[src/rtl/counter_arbiter.sv]
// Two-requester round-robin arbiter that issues counting bursts to a shared
// dual-channel counter. A granted requester receives Len enables (0 means 16)
// on its own channel. Hold pauses a burst, and each burst is closed by a
// one-cycle DONE state.
module counter_arbiter (
    input  logic       Clk,
    input  logic       Reset,
    input  logic       Req0,
    input  logic [3:0] Len0,
    input  logic       Req1,
    input  logic [3:0] Len1,
    input  logic       Hold,
    output logic       En,
    output logic       Slt,
    output logic       Ack0,
    output logic       Ack1,
    output logic       Done0,
    output logic       Done1,
    output logic       Busy
);

    typedef enum logic [1:0] {
        IDLE = 2'd0,
        RUN  = 2'd1,
        DONE = 2'd2
    } state_t;

    state_t     state_q, state_d;
    logic       owner_q, owner_d;
    logic       last_q,  last_d;
    logic [4:0] rem_q,   rem_d;
    logic       ack0_q,  ack0_d;
    logic       ack1_q,  ack1_d;
    logic       done0_q, done0_d;
    logic       done1_q, done1_d;

    logic       grant_valid;
    logic       grant_idx;
    logic [4:0] grant_len;

    // Arbitration: a lone requester wins; a tie goes to the one that was not served last.
    always_comb begin
        grant_valid = Req0 | Req1;
        if (Req0 && Req1) begin
            grant_idx = ~last_q;
        end else begin
            grant_idx = Req1;
        end
        // The MSB is set only for a zero length, so 4'd0 loads as 5'd16.
        if (grant_idx) begin
            grant_len = {(Len1 == 4'd0), Len1};
        end else begin
            grant_len = {(Len0 == 4'd0), Len0};
        end
    end

    // State, ownership, burst counter and pulse outputs.
    always_ff @(posedge Clk or posedge Reset) begin
        if (Reset) begin
            state_q <= IDLE;
            owner_q <= 1'b0;
            last_q  <= 1'b1;
            rem_q   <= '0;
            ack0_q  <= 1'b0;
            ack1_q  <= 1'b0;
            done0_q <= 1'b0;
            done1_q <= 1'b0;
        end else begin
            state_q <= state_d;
            owner_q <= owner_d;
            last_q  <= last_d;
            rem_q   <= rem_d;
            ack0_q  <= ack0_d;
            ack1_q  <= ack1_d;
            done0_q <= done0_d;
            done1_q <= done1_d;
        end
    end

    // Next-state logic; Ack and Done pulses are computed one cycle ahead so they leave a register.
    always_comb begin
        state_d = state_q;
        owner_d = owner_q;
        last_d  = last_q;
        rem_d   = rem_q;
        ack0_d  = 1'b0;
        ack1_d  = 1'b0;
        done0_d = 1'b0;
        done1_d = 1'b0;
        unique case (state_q)
            IDLE: begin
                if (grant_valid) begin
                    owner_d = grant_idx;
                    last_d  = grant_idx;
                    rem_d   = grant_len;
                    state_d = RUN;
                    ack0_d  = ~grant_idx;
                    ack1_d  = grant_idx;
                end
            end
            RUN: begin
                if (!Hold) begin
                    rem_d = rem_q - 5'd1;
                    if (rem_q == 5'd1) begin
                        state_d = DONE;
                        done0_d = ~owner_q;
                        done1_d = owner_q;
                    end
                end
            end
            DONE: begin
                state_d = IDLE;
            end
            default: begin
                state_d = IDLE;
            end
        endcase
    end

    // Enable is gated combinationally by Hold, so a pause takes effect in the same cycle.
    always_comb begin
        En    = (state_q == RUN) && !Hold;
        Slt   = owner_q;
        Busy  = (state_q != IDLE);
        Ack0  = ack0_q;
        Ack1  = ack1_q;
        Done0 = done0_q;
        Done1 = done1_q;
    end

endmodule

[config.mk]
export PLATFORM = ihp-sg13g2
export DESIGN_NAME = counter_arbiter
export DESIGN_NICKNAME = d
export VERILOG_FILES = /design/src/rtl/counter_arbiter.sv
export SDC_FILE = /design/constraint.sdc
export NUM_CORES = 1
export LEC_CHECK = 0
export BUFFER_PORTS_ARGS = -buffer_cell sg13g2_buf_1
export CAP_MARGIN = 20
export CORE_AREA = 20 20 83 86
export CTS_CLUSTER_SIZE = 4
export DETAILED_ROUTE_END_ITERATION = 10
export DIE_AREA = 0 0 103 106
export MAX_ROUTING_LAYER = Metal4
export PLACE_DENSITY_LB_ADDON = 0.2
export SETUP_SLACK_MARGIN = 0.5
export SYNTH_ARGS = -nofsm -noshare
export SYNTH_HDL_FRONTEND = slang
export SYNTH_SLANG_ARGS = --single-unit
[constraint.sdc]
create_clock -name Clk -period 2.2 [get_ports Clk]
set_input_delay 0.66 -clock Clk [delete_from_list [all_inputs] [get_ports Clk]]
set_output_delay 0.66 -clock Clk [all_outputs]
set_load 0.02 [all_outputs]
[Yosys cells after proc, flatten, opt, wreduce, memory -nomap -nowiden]
Index checks and enable logic that the tools add are counted.
Storage, ports and cells
  bits in registers: 13
  input port bits: 13
  output and inout port bits: 7
Operators by class
  add/sub/neg operators: 1
  equality and inequality tests: 5
  multiplexer cells: 19
  bitwise logic cells: 4
  reduce and logical (&&, ||, !) cells: 11
Operators by type and width (number)
  5-bit two-way mux: 3
  1-bit two-way mux: 11
  5-bit case mux with 2 select lines: 1
  4-bit zero test: 2
  2-bit two-way mux: 3
  2-bit != test (second input constant): 3
  3-bit AND reduction: 2
  5-bit by 1-bit == test with 1-bit output (second input constant): 1
  5-bit by 1-bit subtractor with 5-bit output (second input constant): 1
  2-bit case mux with 2 select lines: 1
  2-bit nonzero test: 2
  1-bit inverter: 3
  2-bit by 1-bit == test with 1-bit output (second input constant): 1
  1-bit logical AND: 2
  2-bit zero test: 1
  2-bit AND reduction: 1
  1-bit zero test: 1
  1-bit OR: 1

[Depth between registers and ports, before layout]
Gate-level depths: netlist of the first run.
  depth after elaboration: 5
  gate-level depth with buffers: 4
  gate-level depth less buffers: 4

[Worst setup path after synthesis of the first run]
OpenSTA, ideal clock, no wires.
  kind: input-to-output
  start: input port Hold
  end: output port En
  data arrival time: 0.837 ns
  data required time: 1.540 ns
  slack: 0.703 ns
  cell stages on the path: 2
  buffers on the path: 0
  cell sequence: nand2b_1 > inv_1
On the way
  cells in the longest elaborated chain, start to end: 2
Ends and longest elaborated chain
  from (decl): RTL line 12  | input logic Hold,
  1-bit zero test: RTL line 122  | En = (state_q == RUN) && !Hold;
  1-bit logical AND: RTL line 122
  to (decl): RTL line 13  | output logic En,
Every way passes these cells.

[Worst setup path after layout of the first run]
Same ends and word-level chain as after synthesis.

==> flow_metrics.py, run 1 <==
metrics = {
    "sta": {
        "setup_viol": 0,
        "min_period_ps": 1660,
        "fin_hold_ws_ps": 291,
        "rsz0062_at_grt": "false",
        "hold_viol_final": 0,
        "max_clock_freq_ghz": 0.601,
        "drv_slew": 0,
        "fin_setup_tns_ps": 0,
        "skew_ps": 0.620,
        "drv_fanout": 0,
        "period_share_pct": 75.6,
        "max-slew-margin-rel_pct": 91.2,
        "worst_pin_slew_ps": 221,
    },
    "logic_synthesis": {
        "yosysWarnings": 1,
        "synth_cell_types": 25,
        "postSynthNetCount": 87,
        "seq_area_frac_synth_pct": 51.0,
        "synth_area_per_cell_sq_um": 16.9,
        "synth_area_sq_um": 1250,
        "synthCells": 74,
        "synth_seq_cells": 13,
    },
    "grt": {
        "grt_pass1_wl_um": 3790,
        "grt.overflow.total": 0,
        "grt_max_degree": 9,
        "antenna_found_initial": 0,
        "grtUsageTotal_pct": 4.53,
        "grt_pass1_vias": 665,
    },
    "routing": {
        "via_per_inst": 6.03,
        "ant_nets": 0,
        "wirelength_um": 2320,
        "route.vias.total": 597,
        "wl_per_cell_um": 23.4,
        "first_iter_violations": 31,
        "drc": 0,
        "firstDrtPassIters": 3,
    },
    "critical_path": {
        "ff2ff_path_depth": 4,
        "crit_slowest_cell": "nand2b_1",
        "cp.arrival_ps": 1000,
        "required_ps": 1540,
        "timing.rr.start": "state_q[0]",
        "crit_path_max_incr_delay_ps": 120,
        "cp-end-kind": "output pin",
        "cp_cell_sequence": "buf_1 -> nand2b_1 -> inv_2 -> buf_8",
        "cp-startpoint": "Hold",
        "regToRegEndpoint": "rem_q[3]",
        "path_class": "in2out",
        "r2r_slack_ps": 1210,
        "cp-start-kind": "input pin",
        "path_max_fanout": 4,
    },
    "layout": {
        "regArea_sq_um": 637,
        "diodes": 0,
        "area_growth_pct": 16.3,
        "nFillCells": 252,
        "drive_above_1_share_pct": 9.09,
        "num-nets-final": 113,
        "postLayoutCellArea_sq_um": 1450,
        "multi_input_area_sq_um": 573,
    },
    "place": {
        "placed_cell_area_sq_um": 1400,
        "routabilityCongestion": 0.691,
        "portBuffers": 19,
        "hpwlAfterDp_um": 1960,
    },
    "floorplanning": {
        "die_y_um": 106,
        "core_region_area_sq_um": 3770,
        "dieArea_sq_um": 10900,
        "initial_core_util_pct": 33.1,
        "pin_count": 20,
        "std_cell_rows": 16,
        "die_w_um": 103,
        "nWellTaps": 0,
    },
    "clock_network": {
        "clk_root_buffer_cell": "buf_2",
        "htreeDepth": 1,
        "cts_sinks": 13,
        "clk_latency_ps": 170,
        "cts_hold_buf": 0,
        "cts_made_buffers": 3,
        "clkTransAtPathRegs_ps": 70,
        "clockBufferDepth": 2,
        "cts_tree": "built",
    },
    "worst_hold_path": {
        "worstHoldStart": "Slt",
        "hp-class": "reg2reg",
        "hold-path-cell-count": 1,
        "hold-path-endpoint": "Done0",
    },
    "power_and_ir_drop": {
        "power-per-cell-area_nw_per_um2": 464,
        "ir_drop_uv": 2860,
        "p_leak_uw": 0.149,
    },
    "flow_run": {
        "maxCapViolCount": 0,
    },
    "outcome": {
        "status": "finished, final reports clean",
    },
}
-- through the flow --
step | worst slack [ps] | instances | utilization [%] | power (uW)
global placement | 505 | 95 | 37.1 | 601
global route | 509 | 99 | 38.5 | 712
finish | 537 | 99 | 38.5 | 674
floorplan | 703 | 74 | - | 554
CTS | 500 | 99 | 38.0 | 674
detailed placement | 505 | 95 | 37.1 | 602
-- flip-flops by register name, summed over array words and instances, names as in the netlist --
signal   flops
Slt          1
Ack0         1
rem_q        5
Done0        1
state_q      2
last_q       1
Ack1         1
Done1        1
-- area by class of cell --
| type | instances | area share [%] |
|---|---|---|
| clock inverter | 1 | 0.375 |
| clock buffer | 3 | 1.88 |
| multi-input combinational | 54 | 39.5 |
| timing repair buffer | 21 | 11.6 |
| sequential | 13 | 43.9 |
| inverter | 7 | 2.75 |
-- worst max-delay path: cells and delay by family --
kind	cells	cell delay, ps
AND/OR/NAND/NOR	1	120
buffers and inverters	3	230
-- worst max-delay path by stage --
stage / depth (start not counted) / slack, ps / endpoint
after floorplan: 2 / 700 / En
after global placement: 4 / 510 / En
after detailed placement: 4 / 500 / En
after CTS: 4 / 500 / En
after global routing: 4 / 510 / En
final: 4 / 540 / En
-- where the power goes --
part	total, uW	internal (uW)	switching, uW
sequential	443	405	37.7
combinational	155	75.1	80.3
clock	75.2	28.8	46.3
total	674	509	164
-- routing by layer --
layer	wire length (um)	vias up	track usage [%]	part of all wire, %
Metal1	-	326	-	-
Metal2	1210	266	7.86	52
Metal3	1090	5	5.40	47
Metal4	12	0	0	0.52
Metal5	0	-	-	0
-- logic make-up (layout without fill, tap and decap cells) --
logic type             count (synthesis)  count (layout)  share of synthesized area, %
buffers and inverters                  7              32                          3.05
DFF                                   13              13                          51.0
muxes                                  2               2                          2.91
AOI/OAI and AO/OA                     17              17                          14.1
and+or+nand+nor                       35              35                          28.9
-- what timing repair did --
action,CTS,global route
gates resized for setup,0,3
setup endpoints to repair,0,1
setup buffers,0,0
-- cells in the mapped netlist, drive strengths merged --
master	instances	area, sq um
nor2b	4	39.9
a221oi	3	43.5
nand2b	3	27.2
and2	4	36.3
or2	1	9.07
or4	1	14.5
nand3	1	9.07
a21o	1	12.7
and3	2	25.4
a21oi	7	63.5
inv	7	38.1
nand3b	1	12.7
and4	3	43.5
o21ai	5	45.4
nor3	3	27.2
nor4	3	43.5
a22oi	1	10.8
nor2	5	39.9
nand2	4	32.7
dfrbpq	13	637
mux2	2	36.3
-- cells in the final DEF, fill, tap and decap left out, drive strengths merged --
cell type / instances
o21ai: 5
or4: 1
dfrbpq: 13
a21o: 1
and2: 4
nand3: 1
nor2b: 4
and3: 2
inv: 8
a221oi: 3
and4: 3
nand2b: 3
nor3: 3
buf: 24
nor4: 3
or2: 1
nor2: 5
nand2: 4
a21oi: 7
mux2: 2
a22oi: 1
nand3b: 1
Power figures use the tool's default switching activity.
==> inputs of run 2 (changes only) <==
==> constraint.sdc (replaced) <==
create_clock -name Clk -period 1.6 [get_ports Clk]
set_input_delay 0.48 -clock Clk [delete_from_list [all_inputs] [get_ports Clk]]
set_output_delay 0.48 -clock Clk [all_outputs]
set_load 0.02 [all_outputs]
==> flow_metrics.py, run 2 (synthesis results as in run 1) <==
metrics = {
    "outcome": {
        "status": "finished, final reports clean",
    },
    "critical_path": {
        "timing.critical_path.buf_inv": 3,
        "cp.arrival_ps": 760,
        "crit_slowest_cell": "nand2b_1",
        "required_ps": 1120,
        "cp-start-kind": "input pin",
        "cp-end-kind": "output pin",
        "crit_path_max_incr_delay_ps": 100,
        "path_max_fanout": 2,
        "r2r_slack_ps": 520,
        "cp_cell_sequence": "buf_16 -> nand2b_1 -> inv_2 -> buf_8",
        "critPathTopFamily": "buffers and inverters",
        "path_class": "in2out",
    },
    "clock_network": {
        "clkTransAtPathRegs_ps": 70,
        "clk_root_buffer_cell": "buf_2",
        "cts_hold_buf": 0,
        "cts_sinks": 13,
        "cts_tree": "built",
        "clk_latency_ps": 170,
        "cts_made_buffers": 3,
        "clockBufferDepth": 2,
        "htreeDepth": 1,
    },
    "place": {
        "hpwlAfterDp_um": 1980,
        "placed_cell_area_sq_um": 1400,
        "place_inst": 95,
        "routabilityCongestion": 0.679,
        "portBuffers": 19,
    },
    "sta": {
        "drv_fanout": 0,
        "max_clock_freq_ghz": 0.804,
        "worst_pin_slew_ps": 238,
        "skew_ps": 2.90,
        "max-slew-margin-rel_pct": 90.5,
        "min_period_ps": 1240,
        "period_share_pct": 77.7,
        "setup_viol": 0,
        "hold_viol_final": 0,
        "rsz0062_at_grt": "true",
        "fin_setup_tns_ps": 0,
        "drv_slew": 0,
    },
    "routing": {
        "via_per_inst": 5.84,
        "first_iter_violations": 11,
        "drc": 0,
        "wirelength_um": 2490,
        "ant_nets": 0,
        "wl_per_cell_um": 23.3,
        "firstDrtPassIters": 4,
        "route.vias.total": 625,
    },
    "floorplanning": {
        "std_cell_rows": 16,
        "nWellTaps": 0,
        "die_y_um": 106,
        "die_w_um": 103,
        "pin_count": 20,
        "dieArea_sq_um": 10900,
        "initial_core_util_pct": 33.1,
        "core_region_area_sq_um": 3770,
    },
    "layout": {
        "largest_register_ffs": 5,
        "num-nets-final": 121,
        "diodes": 0,
        "post-route-util_pct": 41.9,
        "postLayoutCellArea_sq_um": 1580,
        "layout_commonest_cell": "buf_1",
        "largest_register": "rem_q",
        "reg.largest.list": "rem_q (5), state_q (2)",
        "finalNonFillerCells": 107,
        "area_growth_pct": 26.6,
        "drive_above_1_share_pct": 16.8,
        "mostFrequentLayoutCells": "24 x buf_1, 11 x dfrbpq_1, 7 x a21oi_1",
    },
    "power_and_ir_drop": {
        "ir_drop_uv": 2190,
        "clock_power_share_pct": 11.2,
        "p_leak_uw": 0.143,
        "power_uw": 964,
        "power-per-cell-area_nw_per_um2": 610,
        "seq_power_share_pct": 63.1,
        "power_frac_comb_pct": 25.7,
        "power.share.switching_pct": 24.7,
        "p_int_uw": 726,
        "p_switching_uw": 238,
    },
    "worst_hold_path": {
        "hp-class": "reg2reg",
    },
    "grt": {
        "grt_pass1_vias": 644,
        "grt.overflow.total": 0,
        "grt_max_degree": 9,
        "grt_pass1_wl_um": 3840,
        "antenna_found_initial": 0,
        "grtUsageTotal_pct": 4.74,
    },
    "flow_run": {
        "maxCapViolCount": 0,
    },
}
[run 2: layout make-up]
cell class,count,area [sq um]
Clock buffer,3,27.2
Inverter,7,41.7
Clock inverter,1,5.44
Fill cell,245,2190
Multi-Input combinational cell,54,581
Sequential cell,13,640
Timing Repair Buffer,29,285
[run 2: power groups by stage]
stage	Sequential, uW	Clock (uW)	Combinational (uW)
2_1_floorplan	614	0	148
3_3_place_gp	619	0	207
3_5_place_dp	619	0	211
4_1_cts	610	112	230
5_1_grt	616	124	272
6_report	608	108	248
[run 2: final timing paths]
| check | endpoint | from | cells after the start |
|---|---|---|---|
| max in group asynchronous | Done1 | Reset | 3 |
| worst max register to register | rem_q[3] | state_q[0] | 6 |
| worst max-delay path | En | Hold | 4 |
| worst min register to register | Done0 | Slt | 1 |
| min in group asynchronous | Done0 | Reset | 2 |
| worst min-delay path | Done0 | Slt | 1 |
[run 2: timing repair]
item	CTS	global route
setup buffers	4	4
endpoints found under the setup margin	3	7
pin swaps	4	3
resized for setup	9	4
[run 2: per-layer routing]
layer   global-route usage, %  wire length, um  vias to the layer above
Metal1                      -                -                      344
Metal2                   8.05             1270                      273
Metal3                   5.76             1180                        8
Metal4                      0               34                        0
Metal5                      -                0                        -
[run 2: stage by stage]
| stage | setup WS (ps) | hold slack, ps |
|---|---|---|
| floorplan | 486 | 268 |
| global placement | 267 | 273 |
| detailed placement | 271 | 280 |
| CTS | 352 | 303 |
| global route | 338 | 331 |
| finish | 357 | 296 |
==> inputs of run 3 (changes only) <==
==> constraint.sdc (replaced) <==
create_clock -name Clk -period 1.17 [get_ports Clk]
set_input_delay 0.351 -clock Clk [delete_from_list [all_inputs] [get_ports Clk]]
set_output_delay 0.351 -clock Clk [all_outputs]
set_load 0.02 [all_outputs]
==> flow_metrics.py, run 3 (synthesis results as in run 1) <==
metrics = {
    "outcome": {
        "status": "finished, final reports clean",
    },
    "grt": {
        "antenna_found_initial": 0,
        "grt.overflow.total": 0,
        "grtUsageTotal_pct": 5.52,
        "grt_max_degree": 9,
        "grt_pass1_wl_um": 4640,
        "grt_pass1_vias": 736,
    },
    "routing": {
        "first_iter_violations": 47,
        "firstDrtPassIters": 4,
        "ant_nets": 0,
        "wirelength_um": 3010,
        "route.vias.total": 732,
        "drc": 0,
        "via_per_inst": 5.55,
        "wl_per_cell_um": 22.8,
    },
    "clock_network": {
        "cts_tree": "built",
        "clk_latency_ps": 170,
        "cts_sinks": 13,
        "htreeDepth": 1,
        "cts_made_buffers": 3,
        "clockBufferDepth": 2,
        "clkTransAtPathRegs_ps": 70,
        "clk_root_buffer_cell": "buf_2",
    },
    "layout": {
        "largest_register": "rem_q",
        "drive_above_1_share_pct": 31.1,
        "nFillCells": 226,
        "diodes": 0,
        "area_growth_pct": 50.4,
        "num-nets-final": 146,
        "regArea_sq_um": 653,
        "finalNonFillerCells": 132,
        "multi_input_area_sq_um": 606,
        "largest_register_ffs": 5,
        "reg.largest.list": "rem_q (5), state_q (2)",
        "mostFrequentLayoutCells": "38 x buf_1, 10 x buf_2, 9 x dfrbpq_2",
        "layout_commonest_cell": "buf_1",
    },
    "critical_path": {
        "crit_slowest_cell": "nand2b_1",
        "r2r_slack_ps": 130,
        "cp.arrival_ps": 720,
        "cp-start-kind": "input pin",
        "cp-startpoint": "Hold",
        "crit_path_max_incr_delay_ps": 140,
        "cp_cell_sequence": "buf_1 -> nand2b_1 -> inv_2 -> buf_8",
        "path_max_fanout": 4,
        "cp-end-kind": "output pin",
        "path_class": "in2out",
        "timing.rr.start": "state_q[0]",
        "required_ps": 820,
    },
    "power_and_ir_drop": {
        "ir_drop_uv": 3830,
        "power-per-cell-area_nw_per_um2": 786,
        "power_uw": 1480,
        "p_leak_uw": 0.130,
    },
    "sta": {
        "fin_setup_tns_ps": 0,
        "hold_viol_final": 0,
        "setup_viol": 0,
        "min_period_ps": 1070,
        "drv_slew": 0,
        "drv_fanout": 0,
        "rsz0062_at_grt": "true",
        "period_share_pct": 91.7,
        "worst_pin_slew_ps": 174,
        "max-slew-margin-rel_pct": 93.1,
        "skew_ps": 3.84,
        "max_clock_freq_ghz": 0.932,
    },
    "floorplanning": {
        "std_cell_rows": 16,
        "die_w_um": 103,
        "nWellTaps": 0,
        "initial_core_util_pct": 33.1,
        "core_region_area_sq_um": 3770,
        "die_y_um": 106,
        "dieArea_sq_um": 10900,
        "pin_count": 20,
    },
    "place": {
        "place_inst": 97,
        "portBuffers": 19,
        "routabilityCongestion": 0.662,
        "hpwlAfterDp_um": 2000,
    },
    "flow_run": {
        "maxCapViolCount": 0,
    },
    "worst_hold_path": {
        "worstHoldStart": "last_q",
        "hp-class": "reg2reg",
    },
}
==> run 3: changes by cell type in the layout (fill, tap and decap cells not counted), moves of 5 or more <==
cell	delta
buf_2	+5
dfrbpq_2	+7
dfrbpq_1	-7
buf_1	+14
buf_8	+6
==> run 3: routing by layer <==
metal | share of wire, % | wire, um | GRT usage, %
Metal5 | 0 | 0 | -
Metal4 | 3.2 | 96 | 0
Metal3 | 40 | 1210 | 5.73
Metal2 | 57 | 1700 | 10.8
==> run 3: worst paths after layout <==
path,endpoint,depth (start not counted)
worst max-delay path,En,4
worst min-delay path,last_q,2
worst max register to register,rem_q[0],9
worst min register to register,last_q,2
max in group asynchronous,Done1,3
min in group asynchronous,Ack0,2
==> run 3: area by class of cell <==
| class | instances | area share, % |
|---|---|---|
| multi-input combinational | 54 | 32.3 |
| inverter | 7 | 2.32 |
| clock inverter | 1 | 0.290 |
| sequential | 13 | 34.8 |
| timing repair buffer | 54 | 28.9 |
| clock buffer | 3 | 1.45 |
==> run 3: critical path: cells and delay by family <==
kind | cells | cell delay, ps
simple gates | 1 | 140
buf+inv | 3 | 240
==> run 3: per-stage QoR <==
| stage | hold WS [ps] | utilization, % | cell area, sq um | setup slack (ps) |
|---|---|---|---|---|
| after floorplan | 268 | - | 1250 | 222 |
| after detailed placement | 275 | 37.7 | 1420 | 29.0 |
| after global routing | 331 | 49.8 | 1880 | 36.5 |
| after global placement | 271 | 37.7 | 1420 | 62.4 |
| after CTS | 305 | 46.9 | 1770 | 93.5 |
| final | 310 | 49.8 | 1880 | 96.9 |
==> run 3: power breakdown <==
group / switching [uW] / internal [uW]
clock network: 87.0 / 54.1
logic: 216 / 272
registers: 69.0 / 778
total: 372 / 1100
==> run 3: what timing repair did <==
item / CTS / global route
pin swaps: 9 / 3
endpoints found under the setup margin: 20 / 20
setup buffers: 25 / 6
hold buffers: 0 / 0
gates resized for setup: 29 / 8
